--- src/rtl/vga_fb_arbiter_pkg.sv ---
// vga_fb_arbiter_pkg
//   Shared definitions for the VGA framebuffer path:
//   - fb_state_e : arbiter FSM state encoding (ST_IDLE / ST_FETCH / ST_DRAIN)
//   - 800x600@60 timing constants, shared with the timing generator
//   - fetch_cycles() : number of FETCH cycles for one line, with or without
//     reserved host slots
package vga_fb_arbiter_pkg;

  typedef enum logic [1:0] {
    ST_IDLE  = 2'd0,
    ST_FETCH = 2'd1,
    ST_DRAIN = 2'd2
  } fb_state_e;

  // 800x600@60 (40 MHz pixel clock)
  localparam int H_VISIBLE = 800;
  localparam int H_FRONT   = 40;
  localparam int H_SYNC    = 128;
  localparam int H_BACK    = 88;
  localparam int H_TOTAL   = H_VISIBLE + H_FRONT + H_SYNC + H_BACK;
  localparam int V_VISIBLE = 600;
  localparam int V_FRONT   = 1;
  localparam int V_SYNC    = 4;
  localparam int V_BACK    = 23;
  localparam int V_TOTAL   = V_VISIBLE + V_FRONT + V_SYNC + V_BACK;

  // Every period-th FETCH cycle is given to the host when slots are enabled,
  // so words-1 further reads need (words-1)/(period-1) extra cycles.
  function automatic int fetch_cycles(input int words, input int period, input bit slot_en);
    if (slot_en && period > 1) return words + (words - 1) / (period - 1);
    return words;
  endfunction

endpackage

--- src/rtl/vga_fb_arbiter_if.sv ---
// vga_fb_arbiter_if
//   Host single-word write port (valid/ready).
//   valid : host has a write pending
//   addr  : framebuffer word address
//   data  : framebuffer write data
//   ready : arbiter accepts the write in this cycle when valid & ready
//   Modports: master = host side, slave = arbiter side.
interface vga_fb_arbiter_if #(
  parameter int ADDR_W = 15,
  parameter int DATA_W = 16
);
  logic              valid;
  logic [ADDR_W-1:0] addr;
  logic [DATA_W-1:0] data;
  logic              ready;

  modport master (output valid, output addr, output data, input ready);
  modport slave  (input valid, input addr, input data, output ready);
endinterface

--- src/rtl/vga_fb_fetch_ctr.sv ---
// vga_fb_fetch_ctr
//   Word counter for one line fetch plus the host-slot divider.
//   i_clock  : pixel clock
//   i_reset  : synchronous active-high reset
//   i_run    : high while the arbiter is in FETCH; low clears the counters
//   o_k      : index of the word to read this cycle
//   o_slot   : this FETCH cycle is reserved for the host (no read issued)
//   o_last   : the read of word WORDS_PER_LINE-1 is issued this cycle
module vga_fb_fetch_ctr
  import vga_fb_arbiter_pkg::*;
#(
  parameter int WORDS_PER_LINE   = 50,
  parameter int LB_ADDR_W        = 6,
  parameter int HOST_SLOT_PERIOD = 4,
  parameter bit SLOT_EN          = 1'b0
) (
  input  logic                 i_clock,
  input  logic                 i_reset,
  input  logic                 i_run,
  output logic [LB_ADDR_W-1:0] o_k,
  output logic                 o_slot,
  output logic                 o_last
);

  localparam int DIV_W = (HOST_SLOT_PERIOD > 1) ? $clog2(HOST_SLOT_PERIOD) : 1;

  logic [LB_ADDR_W-1:0] k_reg;
  logic [DIV_W-1:0]     div_reg;
  logic                 div_wrap;

  assign div_wrap = (div_reg == DIV_W'(HOST_SLOT_PERIOD - 1));
  // With slots disabled the divider still counts but never gates anything.
  assign o_slot   = SLOT_EN && i_run && div_wrap;
  assign o_last   = i_run && !o_slot && (k_reg == LB_ADDR_W'(WORDS_PER_LINE - 1));
  assign o_k      = k_reg;

  always_ff @(posedge i_clock) begin
    if (i_reset || !i_run) begin
      k_reg   <= '0;
      div_reg <= '0;
    end else begin
      div_reg <= div_wrap ? '0 : div_reg + 1'b1;
      if (!o_slot) k_reg <= k_reg + 1'b1;
    end
  end

endmodule

--- src/rtl/vga_fb_arbiter.sv ---
// vga_fb_arbiter
//   Shares one single-port framebuffer RAM between line scanout and host writes.
//   A line request burst-reads WORDS_PER_LINE words into the ping-pong line
//   buffer; in IDLE the host port owns the RAM.
//   Optional feature macro: VGA_FB_ARB_HOST_SLOT_EN -- reserves every
//   HOST_SLOT_PERIOD-th FETCH cycle for the host.
// Ports
//   i_clock, i_reset     : pixel clock, synchronous active-high reset
//   i_frame_start        : rewind line pointer to 0
//   i_line_req           : fetch next line
//   host (slave)         : host write port valid/addr/data/ready
//   o_mem_addr/wdata/we  : RAM control; i_mem_rdata valid 1 cycle after addr
//   o_lb_we/addr/data    : line-buffer write
//   o_lb_bank            : bank being filled (scanout reads ~o_lb_bank)
//   o_line_done          : line completely written
//   o_overrun            : sticky, line request arrived while busy
module vga_fb_arbiter
  import vga_fb_arbiter_pkg::*;
#(
  parameter int ADDR_W           = 15,
  parameter int DATA_W           = 16,
  parameter int WORDS_PER_LINE   = 50,
  parameter int LB_ADDR_W        = 6,
  parameter int HOST_SLOT_PERIOD = 4
) (
  input  logic                 i_clock,
  input  logic                 i_reset,
  input  logic                 i_frame_start,
  input  logic                 i_line_req,
  vga_fb_arbiter_if.slave      host,
  output logic [ADDR_W-1:0]    o_mem_addr,
  output logic [DATA_W-1:0]    o_mem_wdata,
  output logic                 o_mem_we,
  input  logic [DATA_W-1:0]    i_mem_rdata,
  output logic                 o_lb_we,
  output logic [LB_ADDR_W-1:0] o_lb_addr,
  output logic [DATA_W-1:0]    o_lb_data,
  output logic                 o_lb_bank,
  output logic                 o_line_done,
  output logic                 o_overrun
);

`ifdef VGA_FB_ARB_HOST_SLOT_EN
  localparam bit SLOT_EN = 1'b1;
`else
  localparam bit SLOT_EN = 1'b0;
`endif

  fb_state_e            state_reg;
  logic [ADDR_W-1:0]    ptr_reg;     // base of the next line to fetch
  logic [ADDR_W-1:0]    base_reg;    // base of the line in flight
  logic                 lb_we_reg;
  logic [LB_ADDR_W-1:0] lb_addr_reg;
  logic                 bank_reg;
  logic                 overrun_reg;

  logic [LB_ADDR_W-1:0] k;
  logic                 slot;
  logic                 last;
  logic                 fetch_rd;
  logic                 host_ready;
  logic                 host_fire;

  vga_fb_fetch_ctr #(
    .WORDS_PER_LINE   (WORDS_PER_LINE),
    .LB_ADDR_W        (LB_ADDR_W),
    .HOST_SLOT_PERIOD (HOST_SLOT_PERIOD),
    .SLOT_EN          (SLOT_EN)
  ) u_fetch_ctr (
    .i_clock (i_clock),
    .i_reset (i_reset),
    .i_run   (state_reg == ST_FETCH),
    .o_k     (k),
    .o_slot  (slot),
    .o_last  (last)
  );

  assign fetch_rd   = (state_reg == ST_FETCH) && !slot;
  // A line request in IDLE takes the RAM next cycle, so it wins the tie.
  assign host_ready = !i_reset &&
                      (((state_reg == ST_IDLE) && !i_line_req) ||
                       ((state_reg == ST_FETCH) && slot));
  assign host_fire  = host.valid && host_ready;
  assign host.ready = host_ready;

  always_comb begin
    o_mem_addr  = '0;
    o_mem_wdata = '0;
    o_mem_we    = 1'b0;
    if (fetch_rd) begin
      o_mem_addr = base_reg + ADDR_W'(k);
    end else if (host_fire) begin
      o_mem_addr  = host.addr;
      o_mem_wdata = host.data;
      o_mem_we    = 1'b1;
    end
  end

  always_ff @(posedge i_clock) begin
    if (i_reset) begin
      state_reg   <= ST_IDLE;
      ptr_reg     <= '0;
      base_reg    <= '0;
      lb_we_reg   <= 1'b0;
      lb_addr_reg <= '0;
      bank_reg    <= 1'b0;
      overrun_reg <= 1'b0;
    end else begin
      // Read data returns one cycle after the address, so the line-buffer
      // write trails each read by one cycle.
      lb_we_reg <= fetch_rd;
      if (fetch_rd) lb_addr_reg <= k;

      if (i_line_req && (state_reg != ST_IDLE)) overrun_reg <= 1'b1;

      case (state_reg)
        ST_IDLE: begin
          if (i_line_req) begin
            state_reg <= ST_FETCH;
            base_reg  <= i_frame_start ? '0 : ptr_reg;
          end
        end
        ST_FETCH: begin
          if (last) state_reg <= ST_DRAIN;
        end
        ST_DRAIN: begin
          state_reg <= ST_IDLE;
          bank_reg  <= ~bank_reg;
          ptr_reg   <= ptr_reg + ADDR_W'(WORDS_PER_LINE);
        end
        default: state_reg <= ST_IDLE;
      endcase

      // Rewind overrides the DRAIN increment; base_reg of a fetch in flight
      // is untouched.
      if (i_frame_start) ptr_reg <= '0;
    end
  end

  assign o_lb_we     = lb_we_reg;
  assign o_lb_addr   = lb_addr_reg;
  assign o_lb_data   = i_mem_rdata;
  assign o_lb_bank   = bank_reg;
  assign o_line_done = (state_reg == ST_DRAIN);
  assign o_overrun   = overrun_reg;

endmodule

--- src/flat_wrapper.sv ---
// flat-port wrapper written by rule: the top's interface ports become plain ports
module vga_fb_arbiter_flat import vga_fb_arbiter_pkg::*;
#(
  parameter int ADDR_W           = 15,
  parameter int DATA_W           = 16,
  parameter int WORDS_PER_LINE   = 50,
  parameter int LB_ADDR_W        = 6,
  parameter int HOST_SLOT_PERIOD = 4
)
  (i_clock, i_reset, i_frame_start, i_line_req, o_mem_addr, o_mem_wdata, o_mem_we, i_mem_rdata, o_lb_we, o_lb_addr, o_lb_data, o_lb_bank, o_line_done, o_overrun, host_valid, host_addr, host_data, host_ready);
  vga_fb_arbiter_if #(.ADDR_W(ADDR_W), .DATA_W(DATA_W)) host_i ();
  input  logic i_clock;
  input  logic i_reset;
  input  logic i_frame_start;
  input  logic i_line_req;
  output logic [ADDR_W-1:0] o_mem_addr;
  output logic [DATA_W-1:0] o_mem_wdata;
  output logic o_mem_we;
  input  logic [DATA_W-1:0] i_mem_rdata;
  output logic o_lb_we;
  output logic [LB_ADDR_W-1:0] o_lb_addr;
  output logic [DATA_W-1:0] o_lb_data;
  output logic o_lb_bank;
  output logic o_line_done;
  output logic o_overrun;
  input wire logic [$bits(host_i.valid)-1:0] host_valid;
  input wire logic [$bits(host_i.addr)-1:0] host_addr;
  input wire logic [$bits(host_i.data)-1:0] host_data;
  output wire logic [$bits(host_i.ready)-1:0] host_ready;
  assign host_i.valid = host_valid;
  assign host_i.addr = host_addr;
  assign host_i.data = host_data;
  assign host_ready = host_i.ready;
  vga_fb_arbiter #(.ADDR_W(ADDR_W), .DATA_W(DATA_W), .WORDS_PER_LINE(WORDS_PER_LINE), .LB_ADDR_W(LB_ADDR_W), .HOST_SLOT_PERIOD(HOST_SLOT_PERIOD)) u_core (.i_clock(i_clock), .i_reset(i_reset), .i_frame_start(i_frame_start), .i_line_req(i_line_req), .host(host_i), .o_mem_addr(o_mem_addr), .o_mem_wdata(o_mem_wdata), .o_mem_we(o_mem_we), .i_mem_rdata(i_mem_rdata), .o_lb_we(o_lb_we), .o_lb_addr(o_lb_addr), .o_lb_data(o_lb_data), .o_lb_bank(o_lb_bank), .o_line_done(o_line_done), .o_overrun(o_overrun));
endmodule
--- config.mk ---
export PLATFORM = asap7
export DESIGN_NAME = vga_fb_arbiter_flat
export DESIGN_NICKNAME = d
export VERILOG_FILES = /design/src/rtl/vga_fb_arbiter_pkg.sv /design/src/rtl/vga_fb_arbiter_if.sv /design/src/rtl/vga_fb_fetch_ctr.sv /design/src/rtl/vga_fb_arbiter.sv /design/src/flat_wrapper.sv
export SDC_FILE = /design/constraint.sdc
export NUM_CORES = 1
export LEC_CHECK = 0
export ABC_AREA = 0
export BUFFER_PORTS_ARGS = -buffer_cell BUFx2_ASAP7_75t_R
export CORE_ASPECT_RATIO = 0.6
export CORE_MARGIN = 2
export CORE_UTILIZATION = 50
export CORNER = BC
export DETAILED_ROUTE_END_ITERATION = 8
export PLACE_DENSITY = 0.86
export SLEW_MARGIN = 20
export SYNTH_ARGS = -nofsm -noshare
export SYNTH_HDL_FRONTEND = slang
export SYNTH_HIERARCHICAL = 1
export SYNTH_MINIMUM_KEEP_SIZE = 0
export SYNTH_SLANG_ARGS = --single-unit
--- constraint.sdc ---
# times in ps, capacitances in fF
create_clock -name i_clock -period 310 [get_ports i_clock]
set_input_delay 31 -clock i_clock [delete_from_list [all_inputs] [get_ports i_clock]]
set_output_delay 31 -clock i_clock [all_outputs]
set_load 2 [all_outputs]
==> summary.md <==
| Metric | Value |
|---|---|
| DRT Pass-1 Iters | 4 |
| Area grow syn2layout | 18.60% |
| Post-route clock skew | just over 3 ps |
| Worst Hold Class | in2reg |
| Synth Instances | between 200 and 300 |
| CTS Buf Count | 5 |
| Final hold vios | 0 |
| Initial DRC count | 100 |
| Detail Route Antenna Nets | 0 |
| Routed wire length | roughly 870 um |
| RSZ-0062 raised after global routing | yes |
| Final setup viols | 2 |
| Die X | roughly 15 um |
| Total power | between 400 and 500 uW |
| Placer congestion estimate | 0.5462 |
| Fraction of layout cells with a size suffix above 1 | a little under half |
| Lkg Pwr | slightly below 30 nW |
| Setup_tns | -20.12 ps |
| Max-slew headroom | a little over two thirds |
| Failing checks | setup timing |
| Sequential fraction of the synthesis area | about 36% |
| Yosys warns | 34 |
| IR drop worst, VDD | 4.068 mV |
| Post-synth cell types | 31 |
| DR vias | just under 3k |
| Status | complete, but fails checks |
| Clock Pin Slew Worst Setup and Hold Paths | 20 ps |
| Num ports | 111 |
| CP Class | reg2out |
| Final Critical Period | 325.9 ps |
| Tcrit/Tclk final | 105.1% |
| Clock root buffer | BUFx4 |
| Initial Utilization | a little over half |
| Cell Area, Synth | about 37 um^2 |
| CP arrival | a little under 300 ps |
| # nets final | between 400 and 500 |
| Port bufs | 78 |
| Measured slew at the worst slew-check pin | about 95 ps |
| Placeable Area | 68.07 um^2 |
| CP Max Fanout | 4 |
| Clock Path Buffers | 2 |
| GRT overflow | 0 |
| Clk sinks | 45 |
| Total die area | 159.9 um^2 |
| H-tree depth | 2 |
| Slew Limit Fails | 0 |
| CTS Hold Bufs | 0 |
| Util after Layout | ~64% |
| Syn avg cell area | 0.1276 um^2 |
| Synthesized flop and latch total | 45 |
| CTS tree | done |
| Die height | around 11 um |
| Startpoint Class | register |
| Syn_nets | 340 |
| DR DRC count | 0 |
| Number of global-route vias before repair | between 2k and 3k |
| Max Freq | around 3100 MHz |
| Dpl hpwl | between 600 and 700 um |
| Worst EP required | between 200 and 300 ps |
| Final Non-Filler Cells | 402 |
| WL/cell | about 2.2 um |
| Ant diodes | 0 |
| Pin count of the biggest net entering global routing | 30 |
| Clock latency at the later pin of the worst-skew pair | 43 ps |
| First-pass GRT wire length | approximately 1.3 mm |
| Vias per cell | about 7.3 |
| Power Dens Cells | between 9000 and 10000 nW/um^2 |
| MaxCap Viol Count | 0 |
| Final WS setup | -15.90 ps |
| CP endpoint kind | output port |
| DP Cell Count | approximately 390 |
| GRT Util Overall | between 6 and 7% |
| Rows | 23 |
[layout by cell type (no fill, tap or decap), types with 2 or more instances in the layout]
master	instances
AND3x1	31
NAND2x1	10
NOR2x1	7
OAI21x1	8
AND4x1	2
XOR2x2	11
AO21x1	3
AND2x4	2
XNOR2x2	11
AND2x2	10
OR2x2	9
MAJx2	5
OA211x2	7
AO32x1	15
BUFx4	5
OA21x2	8
BUFx2	75
DFFHQNx1	45
OR5x1	3
OAI22x1	10
OR4x1	3
OR3x1	17
INVx1	32
BUFx3	15
[layer usage]
layer / GRT usage [%] / routed length [um] / vias up
M1: - / - / 1111
M2: 16.98 / 408 / 1532
M3: 9.327 / 313 / 242
M4: 3.197 / 124 / 39
M5: 1.549 / 21 / 8
M6: 0.1141 / 1 / 0
M7: 0 / 0 / -
[cells in the mapped netlist (all sizes together)]
cell	instances	area share [%]
AND3	31	7.4
OR3	17	4.1
AND4	3	0.88
FA	1	0.56
AND2	12	3.2
AOI211	1	0.48
OA21	8	2.2
BUF	29	5.9
XNOR2	12	5.3
INV	32	3.8
MAJ	5	1.8
TIELO	1	0.12
AOI21	1	0.32
OA211	7	2.2
OR5	3	0.96
NOR2	7	1.7
NAND2	10	2.4
AO222	1	0.48
OAI22	10	4.0
OR2	9	2.2
AO32	15	4.8
OAI21	8	2.5
DFFHQN	45	36
AO21	4	0.96
XOR2	11	4.8
OR4	4	1.2
[cell families after synthesis]
group / synth area share, %
AOI/OAI and AO/OA: 18.00
xor gates and xnor gates: 10.12
adders and majority gates: 2.350
buffers and inverters: 9.717
DFF: 35.84
other: 0.1195
and+or+nand+nor: 23.86
[report_power, final]
group	internal (mW)	switching, mW	total (mW)
logic	0.0284	0.0322	0.0606
clock network	0.0474	0.0747	0.122
registers	0.222	0.00203	0.224
total	0.297	0.109	0.406
[path summary, 6_finish.rpt]
check / startpoint / end / slack [ps] / cells past startpoint
min: i_reset / u_core/base_reg[1]$_SDFFE_PP0P_ / 8 / 2
min reg2reg: u_core/base_reg[9]$_SDFFE_PP0P_ / u_core/base_reg[9]$_SDFFE_PP0P_ / 39 / 1
max reg2reg: u_core/ptr_reg[1]$_SDFFE_PP0P_ / u_core/ptr_reg[14]$_SDFFE_PP0P_ / 45 / 7
max: u_core/u_fetch_ctr/o_k[1]$_SDFF_PP0_ / o_mem_addr[13] / -16 / 10
[repair_timing]
item | CTS | global route
hold endpoints to repair | 0 | 0
setup buffers | 8 | 2
setup endpoints to repair | 5 | 6
gates resized for setup | 4 | 1
pin swaps | 9 | 2
[metrics by stage]
stage,instance area [um^2],setup slack (ps),hold WS (ps)
after floorplan,36.61,23.18,36.88
after detailed placement,41.89,24.71,39.61
after CTS,43.32,-11.45,7.151
after global routing,43.42,-22.45,7.887
final,43.42,-15.90,8.015
after global placement,41.89,26.30,39.41
[worst max-delay path: stages (launching register included)]
cell and delay, ps:
DFFHQNx1 42, INVx1 12, AND2x2 19, FAx1 16, MAJx2 25, MAJx2 21
MAJx2 24, OR5x1 34, XOR2x2 20, AO32x1 22, BUFx3 15
[area by class of cell]
| type | instances | area (um^2) |
|---|---|---|
| Multi-Input combinational cell | 180 | 19.90 |
| Clock inverter | 2 | 0.1750 |
| Timing Repair Buffer | 90 | 6.853 |
| Tie cell | 1 | 0.04374 |
| Inverter | 32 | 1.400 |
| Sequential cell | 45 | 13.12 |
| Fill cell | 334 | 24.65 |
| Tap cell | 46 | 1.341 |
| Clock buffer | 6 | 0.5832 |
(Power assumes the default switching activity.)
